<file path="config.mk">
export PLATFORM = asap7
export DESIGN_NAME = uart_mem_cmd_ctrl
export DESIGN_NICKNAME = d
export VERILOG_FILES = /design/src/rtl/uart_mem_cmd_ctrl.sv
export SDC_FILE = /design/constraint.sdc
export NUM_CORES = 1
export LEC_CHECK = 0
export BUFFER_PORTS_ARGS = -buffer_cell BUFx2_ASAP7_75t_R
export CAP_MARGIN = 30
export CORE_ASPECT_RATIO = 1.75
export CORE_UTILIZATION = 50
export CORNER = TC
export DETAILED_ROUTE_END_ITERATION = 16
export PLACE_DENSITY = 0.82
export SLEW_MARGIN = 20
export SYNTH_ARGS = -nofsm -noshare
export SYNTH_HDL_FRONTEND = slang
export SYNTH_SLANG_ARGS = --single-unit
</file>
<file path="constraint.sdc">
# times in ps, capacitances in fF
create_clock -name clk -period 455 [get_ports clk]
set_clock_uncertainty 5 [all_clocks]
set_input_delay 91 -clock clk [delete_from_list [all_inputs] [get_ports clk]]
set_output_delay 91 -clock clk [all_outputs]
set_load 0.5 [all_outputs]
</file>
<file path="src/rtl/uart_mem_cmd_ctrl.sv">
// uart_mem_cmd_ctrl: turns ASCII host commands from the UART rx FIFO into
// single-word memory cycles on the VSCPU load port.
//   "R"+4 hex : load address, read one word, reply with 8 uppercase hex chars
//   "W"+8 hex : write word to current address, then post-increment address
// Optional inter-character timeout in ADDR/DATA: define UART_MEM_CMD_TIMEOUT_EN.
module uart_mem_cmd_ctrl #(
    parameter int RD_LATENCY     = 1,
    parameter int TIMEOUT_CYCLES = 1000000
) (
    input  logic        clk,
    input  logic        reset,
    input  logic [1:0]  program_sel,
    input  logic        rx_empty,
    input  logic [7:0]  r_data,
    output logic        rd_uart,
    input  logic        tx_full,
    output logic [7:0]  w_data,
    output logic        wr_uart,
    output logic        mem_en,
    output logic        mem_we,
    output logic        mem_main_sel,
    output logic [3:0]  mem_bank,
    output logic [8:0]  mem_addr,
    output logic [31:0] mem_wdata,
    input  logic [31:0] mem_rdata,
    output logic        busy,
    output logic [7:0]  err_cnt
);

    typedef enum logic [2:0] {IDLE, CMD, ADDR, DATA, MWR, MRD, MWAIT, SEND} state_t;

    if (RD_LATENCY < 1 || RD_LATENCY > 4) begin : gBadLatency
        $error("RD_LATENCY must be in 1..4");
    end
    if (TIMEOUT_CYCLES < 1) begin : gBadTimeout
        $error("TIMEOUT_CYCLES must be at least 1");
    end

    state_t      state_q;
    logic        gap_q;
    logic [7:0]  cmdByte_q;
    logic [2:0]  nibCnt_q;
    logic [31:0] shift_q;
    // Address bits 15:14 never influence decode and cannot carry into the
    // lower bits, so only bits 13:0 of the 16-bit address are kept.
    logic [13:0] addr_q;
    logic [2:0]  waitCnt_q;
    logic [2:0]  sendIdx_q;
    logic        rdUart_q;
    logic [7:0]  wData_q;
    logic        wrUart_q;
    logic        memEn_q;
    logic        memWe_q;
    logic        memMainSel_q;
    logic [3:0]  memBank_q;
    logic [8:0]  memAddr_q;
    logic [31:0] memWdata_q;
    logic [7:0]  errCnt_q;
`ifdef UART_MEM_CMD_TIMEOUT_EN
    logic [31:0] idleCnt_q;
`endif

    logic        rxHexOk;
    logic [3:0]  rxNib;
    logic [3:0]  bankLimit;
    logic        tgtValid;

    function automatic logic [7:0] errInc(input logic [7:0] e);
        return (e == 8'hFF) ? e : e + 8'd1;
    endfunction

    function automatic logic [7:0] hexChar(input logic [3:0] n);
        return (n < 4'd10) ? (8'h30 + {4'h0, n}) : (8'h37 + {4'h0, n});
    endfunction

    // Decode the rx head byte as a hex digit and qualify the current target.
    always_comb begin
        rxHexOk = 1'b0;
        rxNib   = 4'h0;
        if (r_data >= 8'h30 && r_data <= 8'h39) begin
            rxHexOk = 1'b1;
            rxNib   = r_data[3:0];
        end else if ((r_data >= 8'h41 && r_data <= 8'h46) ||
                     (r_data >= 8'h61 && r_data <= 8'h66)) begin
            rxHexOk = 1'b1;
            rxNib   = r_data[3:0] + 4'd9;
        end
        case (program_sel)
            2'b11:   bankLimit = 4'd3;
            2'b10:   bankLimit = 4'd5;
            2'b01:   bankLimit = 4'd4;
            default: bankLimit = 4'd0;
        endcase
        if (addr_q[13]) tgtValid = (program_sel != 2'b00);
        else            tgtValid = (addr_q[12:9] < bankLimit);
    end

    // Command FSM; every output is registered and strobes default low.
    always_ff @(posedge clk or posedge reset) begin
        if (reset) begin
            state_q      <= IDLE;
            gap_q        <= 1'b0;
            cmdByte_q    <= '0;
            nibCnt_q     <= '0;
            shift_q      <= '0;
            addr_q       <= '0;
            waitCnt_q    <= '0;
            sendIdx_q    <= '0;
            rdUart_q     <= 1'b0;
            wData_q      <= '0;
            wrUart_q     <= 1'b0;
            memEn_q      <= 1'b0;
            memWe_q      <= 1'b0;
            memMainSel_q <= 1'b0;
            memBank_q    <= '0;
            memAddr_q    <= '0;
            memWdata_q   <= '0;
            errCnt_q     <= '0;
`ifdef UART_MEM_CMD_TIMEOUT_EN
            idleCnt_q    <= '0;
`endif
        end else begin
            rdUart_q     <= 1'b0;
            wrUart_q     <= 1'b0;
            gap_q        <= 1'b0;
            memEn_q      <= 1'b0;
            memWe_q      <= 1'b0;
            memMainSel_q <= 1'b0;
            memBank_q    <= '0;
            memAddr_q    <= '0;
            memWdata_q   <= '0;
`ifdef UART_MEM_CMD_TIMEOUT_EN
            idleCnt_q    <= '0;
`endif
            case (state_q)
                IDLE: begin
                    if (!gap_q && !rx_empty) begin
                        rdUart_q  <= 1'b1;
                        gap_q     <= 1'b1;
                        cmdByte_q <= r_data;
                        state_q   <= CMD;
                    end
                end
                CMD: begin
                    nibCnt_q <= '0;
                    shift_q  <= '0;
                    case (cmdByte_q)
                        8'h52, 8'h72: state_q <= ADDR;
                        8'h57, 8'h77: state_q <= DATA;
                        default:      state_q <= IDLE;
                    endcase
                end
                ADDR, DATA: begin
                    if (!gap_q && !rx_empty) begin
                        rdUart_q <= 1'b1;
                        gap_q    <= 1'b1;
                        if (!rxHexOk) begin
                            errCnt_q <= errInc(errCnt_q);
                            state_q  <= IDLE;
                        end else begin
                            shift_q  <= {shift_q[27:0], rxNib};
                            nibCnt_q <= nibCnt_q + 3'd1;
                            if (state_q == ADDR && nibCnt_q == 3'd3) begin
                                addr_q  <= {shift_q[9:0], rxNib};
                                state_q <= MRD;
                            end else if (state_q == DATA && nibCnt_q == 3'd7) begin
                                state_q <= MWR;
                            end
                        end
                    end
`ifdef UART_MEM_CMD_TIMEOUT_EN
                    else if (idleCnt_q >= 32'(TIMEOUT_CYCLES - 1)) begin
                        errCnt_q <= errInc(errCnt_q);
                        state_q  <= IDLE;
                    end else begin
                        idleCnt_q <= idleCnt_q + 32'd1;
                    end
`endif
                end
                MWR: begin
                    if (tgtValid) begin
                        memEn_q      <= 1'b1;
                        memWe_q      <= 1'b1;
                        memWdata_q   <= shift_q;
                        memMainSel_q <= addr_q[13];
                        memBank_q    <= addr_q[13] ? 4'h0 : addr_q[12:9];
                        memAddr_q    <= addr_q[13] ? {3'b000, addr_q[5:0]} : addr_q[8:0];
                    end else begin
                        errCnt_q <= errInc(errCnt_q);
                    end
                    addr_q  <= addr_q + 14'd1;
                    state_q <= IDLE;
                end
                MRD: begin
                    sendIdx_q <= '0;
                    if (tgtValid) begin
                        memEn_q      <= 1'b1;
                        memMainSel_q <= addr_q[13];
                        memBank_q    <= addr_q[13] ? 4'h0 : addr_q[12:9];
                        memAddr_q    <= addr_q[13] ? {3'b000, addr_q[5:0]} : addr_q[8:0];
                        waitCnt_q    <= '0;
                        state_q      <= MWAIT;
                    end else begin
                        shift_q  <= '0;
                        errCnt_q <= errInc(errCnt_q);
                        state_q  <= SEND;
                    end
                end
                MWAIT: begin
                    if (waitCnt_q == 3'(RD_LATENCY)) begin
                        shift_q <= mem_rdata;
                        state_q <= SEND;
                    end else begin
                        waitCnt_q <= waitCnt_q + 3'd1;
                    end
                end
                SEND: begin
                    if (!tx_full && !wrUart_q) begin
                        wrUart_q  <= 1'b1;
                        wData_q   <= hexChar(shift_q[31:28]);
                        shift_q   <= {shift_q[27:0], 4'h0};
                        sendIdx_q <= sendIdx_q + 3'd1;
                        if (sendIdx_q == 3'd7) state_q <= IDLE;
                    end
                end
                default: state_q <= IDLE;
            endcase
        end
    end

    assign rd_uart      = rdUart_q;
    assign w_data       = wData_q;
    assign wr_uart      = wrUart_q;
    assign mem_en       = memEn_q;
    assign mem_we       = memWe_q;
    assign mem_main_sel = memMainSel_q;
    assign mem_bank     = memBank_q;
    assign mem_addr     = memAddr_q;
    assign mem_wdata    = memWdata_q;
    assign busy         = (state_q != IDLE);
    assign err_cnt      = errCnt_q;

endmodule

</file>
Word level (Yosys, flattened, before mapping)
Index checks and enable logic that the tools add are counted.

Bits in registers: 132. Latch bits: 0. RAM bits: 0. Memory bits (read-only): 0. Output and inout port bits: 67. Memories: 0.

$add $sub $neg: 8. Multiply operators: 0. Divide/modulo/power cells: 0. $lt $le $gt $ge: 8. Eq/ne operators: 31. Shift-type cells: 0. Muxes and demuxes: 57. Bitwise gates (word level): 0. Reduce and logical (&&, ||, !) cells: 35.

Operators with widths (count): two-way mux 32 bit (6); one-hot mux 32 bit (5 select lines) (1); two-way mux 14 bit (3); two-way mux 3 bit (13); equality test 8 x 7 -> 1 bit (second input constant) (4); two-way mux 8 bit (4); one-hot mux 14 bit (2 select lines) (1); two-way mux 9 bit (3); inequality test 2 bit (second input constant) (11); one-hot mux 3 bit (7 select lines) (1); two-way mux 4 bit (5); equality test 3 bit (second input constant) (6); one-hot mux 3 bit (2 select lines) (3); greater-or-equal comparator 8 x 7 -> 1 bit (second input constant) (2); <= comparator 8 x 7 -> 1 bit (second input constant) (2); one-hot mux 8 bit (2 select lines) (1); adder 14 x 1 -> 14 bit (second input constant) (1); adder 6 x 4 -> 7 bit (first input constant) (2); two-way mux 1 bit (13); nonzero test 2 bit (6); adder 3 x 1 -> 3 bit (second input constant) (3); equality test 3 x 2 -> 1 bit (second input constant) (3); one-hot mux 3 bit (3 select lines) (1); adder 8 x 1 -> 8 bit (second input constant) (1); other kinds (25) (43).

Longest topological paths before layout
Gate-level depths: netlist of run 1.

Depth after elaboration: 9. Mapped depth: 10.

Worst setup path after synthesis of run 1
OpenSTA, ideal clock, no wires.

Kind: input port to flip-flop. Start: input r_data[1]. End: register shift_q[0]. Library setup time: 27.9 ps. Data arrival time: 346.6 ps. Path slack: 75.6 ps. Stages: 9. Path buffers: 4. Cells stage by stage: BUFx6f > OA21x2 > OR5x1 > BUFx3 > AO31x2 > OR4x1 > BUFx3 > BUFx3 > OAI22x1.

Word-level cells in the longest chain between the ends: 8. Elaborated cells on any way between the ends: 19. Classes of those cells: 6 x order compare; 1 x eq/ne; 7 x mux; 5 x reduce/logical.

Ends and longest elaborated chain: from (decl) (RTL line 14) `input logic [7:0] r_data,`; greater-or-equal comparator 8 x 7 -> 1 bit (tied with other cells) (RTL line 83) `end else if ((r_data >= 8'h41 && r_data <= 8'h46) ||`; logical AND 1 bit, on equally long branches (RTL line 83, 84); logical OR 1 bit (RTL line 83); two-way mux 4 bit (RTL line 83); two-way mux 4 bit (RTL line 80) `if (r_data >= 8'h30 && r_data <= 8'h39) begin`; two-way mux 32 bit (RTL line 157) `if (!rxHexOk) begin`; two-way mux 32 bit (RTL line 154) `if (!gap_q && !rx_empty) begin`; one-hot mux 32 bit (5 select lines) (RTL line 135) `case (state_q)`; to (signal assigned) (RTL line 161) `shift_q <= {shift_q[27:0], rxNib};`; to (signal assigned) (RTL line 211) `shift_q <= mem_rdata;`; to (signal assigned) (RTL line 221) `shift_q <= {shift_q[27:0], 4'h0};`; to (decl) (RTL line 43) `logic [31:0] shift_q;`.

Parallel ways exist; a longest one is shown, timed or not. The select of a mux whose other input is x is not followed. A chain may end at the register's enable or synchronous reset.

Final worst setup path of run 1
Start: register state_q[2]. End: output busy.

Word-level cells in the longest chain between the ends: 1.

Ends and longest elaborated chain: from (decl) (RTL line 39) `state_t state_q;`; from (signal assigned) (RTL line 101) `state_q <= IDLE;`; from (signal assigned) (RTL line 141) `state_q <= CMD;`; from (signal assigned) (RTL line 148) `8'h52, 8'h72: state_q <= ADDR;`; nonzero test 3 bit (RTL line 240) `assign busy = (state_q != IDLE);`; to (decl) (RTL line 26) `output logic busy,`.

No other way between the ends.

==> results of run 1 <==
## flip-flops by register name, summed over array words and instances (netlist names)
name / flops
mem_wdata: 32
shift_q: 32
addr_q: 14
mem_addr: 9
err_cnt: 8
cmdByte_q: 7
w_data: 6
mem_bank: 3
nibCnt_q: 3
sendIdx_q: 3
state_q: 3
waitCnt_q: 3
mem_en: 1
mem_main_sel: 1
mem_we: 1
rd_uart: 1
wr_uart: 1
## path summary, 6_finish.rpt
kind                       depth (start not counted)                   start                        to  slack [ps]
setup / recovery                                   4  state_q[2]$_DFFE_PP0P_                      busy          52
hold reg to reg                                    1   w_data[6]$_DFFE_PP0P_     w_data[6]$_DFFE_PP0P_          52
max in group asynchronous                          3                   reset  cmdByte_q[4]$_DFFE_PP0P_         292
hold / removal                                     3            mem_rdata[3]    shift_q[3]$_DFFE_PP0P_          25
min in group asynchronous                          2                   reset     w_data[6]$_DFFE_PP0P_          25
setup reg to reg                                   6  state_q[2]$_DFFE_PP0P_    shift_q[6]$_DFFE_PP0P_          71
## worst max-delay path: stages (launching register included)
cell and delay, ps:
DFFASRHQNx1 96, BUFx3 43, AND3x1 48, INVx1 15
BUFx2 21
## cells in the mapped netlist, types with 2 or more instances
library cell,instances,area (µm²)
OR5x1,9,1.05
XOR2x2,3,0.481
OR4x1,13,1.33
NOR3x1,2,0.321
OAI22x1,33,4.81
AND2x2,11,0.962
AND5x1,4,0.467
NOR2x1,36,3.15
OR2x2,7,0.612
BUFx3,5,0.437
XNOR2x2,8,1.28
BUFx6f,2,0.292
OA21x2,32,3.27
BUFx2,28,2.04
AOI22x1,6,0.875
AO21x1,33,2.89
OAI21x1,19,2.22
DFFASRHQNx1,128,48.5
NAND2x1,23,2.01
AO32x1,3,0.350
AND4x1,5,0.510
OA211x2,3,0.350
AOI21x1,5,0.583
AND3x1,27,2.36
BUFx12f,3,0.787
INVx1,135,5.90
OA22x2,28,4.08
AO22x1,5,0.656
OR3x1,27,2.36
## power by group through the flow
stage / sequential (mW) / combinational (mW) / clock (mW)
floorplan: 0.462 / 0.572 / 0
global placement: 0.482 / 0.616 / 0
detailed placement: 0.483 / 0.622 / 0
CTS: 0.477 / 0.624 / 0.334
global route: 0.484 / 0.653 / 0.343
finish: 0.478 / 0.624 / 0.331
## cells by family (layout without fill, tap and decap cells)
family | after synthesis | in the layout | synth area share
AND/OR/NAND/NOR | 166 | 166 | 0.161
XOR/XNOR | 11 | 11 | 0.0184
flip-flops | 128 | 128 | 0.506
buffers and inverters | 174 | 292 | 0.0993
other | 2 | 130 | 0.000913
AO/OA/AOI/OAI | 169 | 169 | 0.214
## metrics by stage
stage | power (mW) | instances | worst slack (ps) | hold WS [ps] | instance area, µm²
floorplan | 1.03 | 778 | 14.5 | 49.7 | 101
global placement | 1.10 | 998 | 43.0 | 51.7 | 111
detailed placement | 1.11 | 998 | 38.7 | 52.5 | 111
CTS | 1.44 | 1030 | 51.6 | 21.2 | 116
global route | 1.48 | 1030 | 40.1 | 20.8 | 116
finish | 1.43 | 1030 | 51.7 | 24.5 | 116
## area by class of cell
class                      instances  area, µm²
fill                            1001       72.3
tie                              130       5.69
sequential                       128       48.5
multi-input combinational        346       37.7
clock inverter                    11      0.977
inverter                         136       5.99
clock buffer                      21       3.92
timing repair buffer             124       9.48
tap                              134       3.91
## layer usage
| layer | vias up | track usage |
|---|---|---|
| M1 | 2506 | - |
| M2 | 3742 | 0.184 |
| M3 | 411 | 0.223 |
| M4 | 81 | 0.0236 |
| M5 | 0 | 0.0335 |
| M6 | 0 | 0 |
| M7 | - | 0 |
==> run metrics, run 1 <==
Distinct cells, synth=36; max-cap viol count=0; CP Launch Type=flop; Sw Pwr=0.615 mW; clock share of power=0.231; GP Congestion=around 0.55; Resized cells post-CTS=0; Max Slew Vio Count=0; Crit Path Category=reg2out; setup tns final=0 ps; setup bufs post-CTS=0; Area Overhead vs Synth=21.2%; P per Cell Area=12,300 mW/mm²; highest metal used=M5; GRT Resource Usage Total=0.0962; initial drt markers=between 150 and 200; largest net degree at the start of global routing=50; Rows=67; crit path DAT=307 ps; cts hold-fix bufs=0; CP max FO=10; Clock Path Buffers=2; RSZ-0062 raised after global routing=false; Synth Instances=650; period utilization=0.886; Syn Std Cell Area=95.8 µm²; Synth Flop Type=DFFASRHQNx1; async set-reset flop share out of synthesis=1.00; WP data required=359 ps; Die Y=20.3 µm; Critical Path Sink Type=output pin; worst ir drop on vdd=5850 µV; post-synthesis sequential area ratio=0.506; #FFs+latches synth=128; M3 Wirelength=1120 µm; Int Power=between 0.8 and 0.9 mW; Worst Tran Pin Value=~240 ps; commonest non-fill, non-tap cell in the layout=INVx1; leak pwr=78.2 nW; Initial Util=0.508; Setup-failing EPs final=0; Worst Hold Class=in2reg; Peak Freq=about 2500 MHz; M2 Wirelength=572 µm; Avg Synthesized Cell Area=around 0.15 µm²; Clk Latency, worst-skew pair=84 ps; Ports=113; Clk pin slew, worst setup/hold paths=15 ps; fin util=0.616; M4 wire length=approximately 170 µm; sw frac=0.429; first-pass GRT wire length=3100 µm; H-tree Lvls=4; 1st-pass router iterations=4; Total Routed Length=1930 µm; minimum clock period=403 ps; total congestion overflow=0; Via-to-Cell Ratio=6.54; final hold vios=0; core area=189 µm²; CTS buffer count=17; Synth warnings=1; share of post-route cells with drive strength above 1=0.281; number of global-route vias before repair=6,355; # nets final=929; routed len/inst=1.88 µm; PortBufs=110; area of the die=about 250 µm²; ant diodes=0; status=complete, no violations; overall die width=12.5 µm; Comb power frac=0.436; clk root buf=BUFx4; most frequent cells in the layout=INVx1, DFFASRHQNx1, TIEHIx1; via count=6,740; DR DRC count=0; antenna-violating nets left=0; Sinks on Clock Net=approximately 130; Worst slew margin=0.257; Sequential Power Share=0.333; CTS tree=done; HPWL after DPL=roughly 1500 µm
Power figures use the tool's default switching activity.
==> inputs of run 2 (changes only) <==
==> constraint.sdc (replaced) <==
# times in ps, capacitances in fF
create_clock -name clk -period 390 [get_ports clk]
set_clock_uncertainty 5 [all_clocks]
set_input_delay 78 -clock clk [delete_from_list [all_inputs] [get_ports clk]]
set_output_delay 78 -clock clk [all_outputs]
set_load 0.5 [all_outputs]
==> run 2 against run 1 <==
  * Count of clock-buffer cells in the layout grew 3
  * Clock power grew 28%
  * Global-route usage barely moved
  * Wire length is 0.16% lower
  * Critical path depth stayed put
  * Total power rose by 21%
  * Final area up 1.8%
  * Sequential cell count unchanged
  * Largest power group unchanged
  * Highest routed layer unchanged
==> run metrics, run 2 (synthesized netlist as in run 1, its figures left out) <==
clk root buf=BUFx4; worst ir drop on vdd=5440 µV (-7.0%); initial drt markers=193 (+24%); FF-to-FF setup slack=34 ps (-37 ps); Sinks on Clock Net=128 (unchanged); HPWL after DPL=1480 µm (+0.32%); Tot Pwr=1.74 mW (+21%); worst hold slack=14.5 ps (-10.0 ps); via count=6,648 (-1.4%); status=complete, no violations; Crit Path Category=reg2out; largest net degree at the start of global routing=105 (+110%); Initial Util=0.508 (unchanged); CP max FO=8 (-2); PortBufs=110 (unchanged); period utilization=0.971; Max Slew Vio Count=0 (unchanged); Die Y=20.3 µm (unchanged); GRT Resource Usage Total=0.0961 (about the same); Clk Latency, worst-skew pair=84 ps (about the same); Total Routed Length=1930 µm (-0.16%); leak pwr=81.6 nW (+4.3%); share of post-route cells with drive strength above 1=0.294 (+0.0126); P per Cell Area=14,700 mW/mm² (+19%); setup ws final=11.3 ps (-40.4 ps); M2 Wirelength=548 µm (-4.2%); M3 Wirelength=1120 µm (unchanged); Setup-failing EPs final=0 (unchanged); area of the die=253 µm² (unchanged); final hold vios=0 (unchanged); DR DRC count=0 (unchanged); # nets final=945 (+1.7%); crit path DAT=296 ps (-12 ps); overall die width=12.5 µm (unchanged); RSZ-0062 raised after global routing=false; Critical Path Sink Type=output pin; CTS buffer count=17 (unchanged); pre-CTS WS=8.67 ps (-30.1 ps); antenna-violating nets left=0 (unchanged); most frequent cells in the layout=INVx1, DFFASRHQNx1, TIEHIx1; Ports=113 (unchanged); max-cap viol count=0 (unchanged); setup tns final=0 ps (unchanged); total congestion overflow=0 (unchanged); number of global-route vias before repair=6,333 (-0.35%); ant diodes=0 (unchanged); Clk pin slew, worst setup/hold paths=15 ps (about the same); Worst Tran Pin Value=236 ps (-2.01 ps); Resized cells post-CTS=0 (unchanged); 1st-pass router iterations=4 (unchanged); routed len/inst=1.85 µm (-1.7%); first-pass GRT wire length=3050 µm (-1.5%); WP data required=307 ps (-52 ps); commonest non-fill, non-tap cell in the layout=INVx1; minimum clock period=379 ps; Area Overhead vs Synth=23.4%; Worst slew margin=0.263 (+0.00628); M4 wire length=177 µm (+4.7%); core area=189 µm² (unchanged); Clock Path Buffers=2 (unchanged); Peak Freq=between 2000 and 3000 MHz; GP Congestion=0.555 (+0.60%); Rows=67 (unchanged); CP Launch Type=flop; CTS tree=done; Via-to-Cell Ratio=6.36 (-2.9%); fin util=0.627 (+0.0109); Worst Hold Class=in2reg; H-tree Lvls=4 (unchanged)
==> run 2: critical path: stages, from the launching register on <==
cell	delay (ps)
DFFASRHQNx1	88
BUFx3	38
AND3x1	49
INVx1	14
BUFx2	21
==> run 2: what timing repair did <==
action	4_1_cts	5_1_grt
setup buffers	0	3
endpoints found under the setup margin	0	1
endpoints found under the hold margin	0	8
hold buffers	0	1
==> run 2: metal layers <==
layer  vias up  track usage  share of wire
M7           -            0              0
M6           0            0              0
M5           0       0.0365          0.046
M4          84       0.0259          0.092
M3         406        0.225           0.58
M2        3620        0.176           0.28
M1        2538            -              -
==> run 2: area by class of cell <==
type / count / area [µm²]
Clock buffer: 24 / 4.67
Tap cell: 134 / 3.91
Timing Repair Buffer: 140 / 11.0
Sequential cell: 128 / 48.5
Tie cell: 130 / 5.69
Fill cell: 969 / 70.3
Inverter: 136 / 6.01
Clock inverter: 8 / 0.773
Multi-Input combinational cell: 346 / 37.7
==> run 2: path summary, 6_finish.rpt <==
path | startpoint | to | cells after the start
max | state_q[0]$_DFFE_PP0P_ | busy | 4
min | mem_rdata[3] | shift_q[3]$_DFFE_PP0P_ | 3
max reg2reg | state_q[1]$_DFFE_PP0P_ | shift_q[6]$_DFFE_PP0P_ | 6
min reg2reg | w_data[6]$_DFFE_PP0P_ | w_data[6]$_DFFE_PP0P_ | 1
max in group asynchronous | reset | addr_q[9]$_DFFE_PP0P_ | 4
min in group asynchronous | reset | w_data[5]$_DFFE_PP0P_ | 3
==> run 2: per-stage QoR <==
stage                     cells  area [µm²]
after global placement     1010         112
after floorplan             778         101
after global routing       1046         118
after detailed placement   1010         112
final                      1046         118
after CTS                  1042         118
==> run 2: power breakdown <==
part	total, mW	switching (mW)	leakage (nW)	internal (mW)
sequential	0.555	0.112	19.3	0.442
combinational	0.763	0.443	54.4	0.320
clock	0.423	0.166	7.89	0.257
total	1.74	0.722	81.6	1.02
==> inputs of run 3 (changes only) <==
--- a/config.mk
+++ b/config.mk
@@ -8,7 +8,7 @@
 export BUFFER_PORTS_ARGS = -buffer_cell BUFx2_ASAP7_75t_R
 export CAP_MARGIN = 30
 export CORE_ASPECT_RATIO = 1.75
-export CORE_UTILIZATION = 50
+export CORE_UTILIZATION = 58
 export CORNER = TC
 export DETAILED_ROUTE_END_ITERATION = 16
 export PLACE_DENSITY = 0.82
==> run 3 against run 2 <==
  * Non-clock buffer count shrank 2
  * Global-route usage rose by 1.4 points
  * Total power decreased by 1.6%
  * Clock power fell by 6.4%
  * Critical path depth did not move
  * Maximum frequency up 2.2%
  * Utilization increased by 9.8 points
  * Largest power group unchanged
  * Wire length increased by 3.8%
  * Via count rose by 4.0%
==> run metrics, run 3 (synthesized netlist as in run 1, its figures left out) <==
status=complete, no violations; CP max FO=15 (+7); clk root buf=BUFx4; Resized cells post-CTS=0 (unchanged); PortBufs=110 (unchanged); Clock Path Buffers=2 (unchanged); cts hold-fix bufs=0 (unchanged); DR DRC count=0 (unchanged); leak pwr=80.5 nW (-1.4%); crit path DAT=288 ps (-8 ps); period utilization=0.950 (-0.0210); initial drt markers=158 (-18%); area of the die=223 µm² (-12%); setup tns final=0 ps (unchanged); Area Overhead vs Synth=22.4%; pre-CTS WS=15.0 ps (+6.34 ps); CTS tree=done; Worst slew margin=0.280 (+0.0167); Tot Pwr=1.71 mW (-1.6%); Critical Path Sink Type=output pin; total congestion overflow=0 (unchanged); Rows=62 (-7.5%); via count=6,916 (+4.0%); P per Cell Area=14,600 mW/mm² (-0.83%); Setup-failing EPs final=0 (unchanged); Sinks on Clock Net=128 (unchanged); Initial Util=0.592 (+0.0840); routed len/inst=1.94 µm (+5.0%); CTS buffer count=17 (unchanged); H-tree Lvls=4 (unchanged); commonest non-fill, non-tap cell in the layout=INVx1; Total Routed Length=2000 µm (+3.8%); Worst Hold Class=in2reg; share of post-route cells with drive strength above 1=0.292 (-0.00155); GP Congestion=0.577 (+3.8%); WP data required=307 ps (about the same); HPWL after DPL=1540 µm (+4.2%); CP Launch Type=flop; final hold vios=0 (unchanged); Die Y=19.0 µm (-6.5%); first-pass GRT wire length=3150 µm (+3.3%); Clk Latency, worst-skew pair=86 ps (+2 ps); number of global-route vias before repair=6,695 (+5.7%); Via-to-Cell Ratio=6.69 (+5.2%); 1st-pass router iterations=3 (-1); most frequent cells in the layout=INVx1, DFFASRHQNx1, TIEHIx1; minimum clock period=370 ps (-8.21 ps); GRT Resource Usage Total=0.110 (+0.0144); ant diodes=0 (unchanged); Worst Tran Pin Value=231 ps (-5.33 ps); Peak Freq=2700 MHz (+2.2%); antenna-violating nets left=0 (unchanged); overall die width=11.7 µm (-6.0%); # nets final=943 (-0.21%); worst ir drop on vdd=6370 µV (+17%); largest net degree at the start of global routing=52 (-50%); Crit Path Category=reg2out; Max Slew Vio Count=0 (unchanged); Fillers=833 (-14%); RSZ-0062 raised after global routing=false; setup ws final=19.5 ps (+8.21 ps); max-cap viol count=0 (unchanged); core area=162 µm² (-14%); Clk pin slew, worst setup/hold paths=15 ps (about the same); Ports=113 (unchanged)
## run 3: report_power, final
part	switching (mW)	internal (mW)
clock network	0.167	0.229
registers	0.114	0.442
logic	0.445	0.315
total	0.726	0.986
## run 3: final timing paths
| check | cells after the start | slack (ps) | to | from |
|---|---|---|---|---|
| setup / recovery | 4 | 20 | busy | state_q[1]$_DFFE_PP0P_ |
| hold / removal | 3 | 11 | shift_q[3]$_DFFE_PP0P_ | mem_rdata[3] |
| setup reg to reg | 7 | 28 | state_q[0]$_DFFE_PP0P_ | state_q[2]$_DFFE_PP0P_ |
| hold reg to reg | 1 | 53 | w_data[6]$_DFFE_PP0P_ | w_data[6]$_DFFE_PP0P_ |
| min in group asynchronous | 2 | 21 | w_data[2]$_DFFE_PP0P_ | reset |
| max in group asynchronous | 3 | 244 | waitCnt_q[2]$_DFFE_PP0P_ | reset |
## run 3: per-stage QoR
step            util  cells  hold WS (ps)  instance area [µm²]
6_report       0.725   1034          11.0                  117
3_5_place_dp   0.692    999          52.9                  112
3_3_place_gp   0.692    999          51.5                  112
4_1_cts        0.724   1031          9.18                  117
2_1_floorplan      -    778          49.7                  101
5_1_grt        0.725   1034          5.10                  117
## run 3: cell type report
cell class	instances	area [µm²]	share of cell area
sequential	128	48.5	0.414
multi-input combinational	346	37.7	0.321
timing repair buffer	138	10.8	0.0917
inverter	136	5.99	0.0511
tie	130	5.69	0.0485
clock buffer	22	4.13	0.0352
tap	124	3.62	0.0308
clock inverter	10	0.919	0.00783
## run 3: metal layers
metal,track usage,routed length [µm]
M7,0,0
M6,0,0
M5,0.0442,98
M4,0.0337,178
M3,0.266,1180
M2,0.188,543
## run 3: critical path, stage by stage, from the launching register on
cell	delay, ps
DFFASRHQNx1	67
BUFx3	41
AND3x1	55
INVx1	15
BUFx2	21
## run 3: repair_timing
| action | in CTS | in global routing |
|---|---|---|
| endpoints found under the setup margin | 0 | 1 |
| hold endpoints to repair | 0 | 0 |
| setup buffers | 0 | 3 |
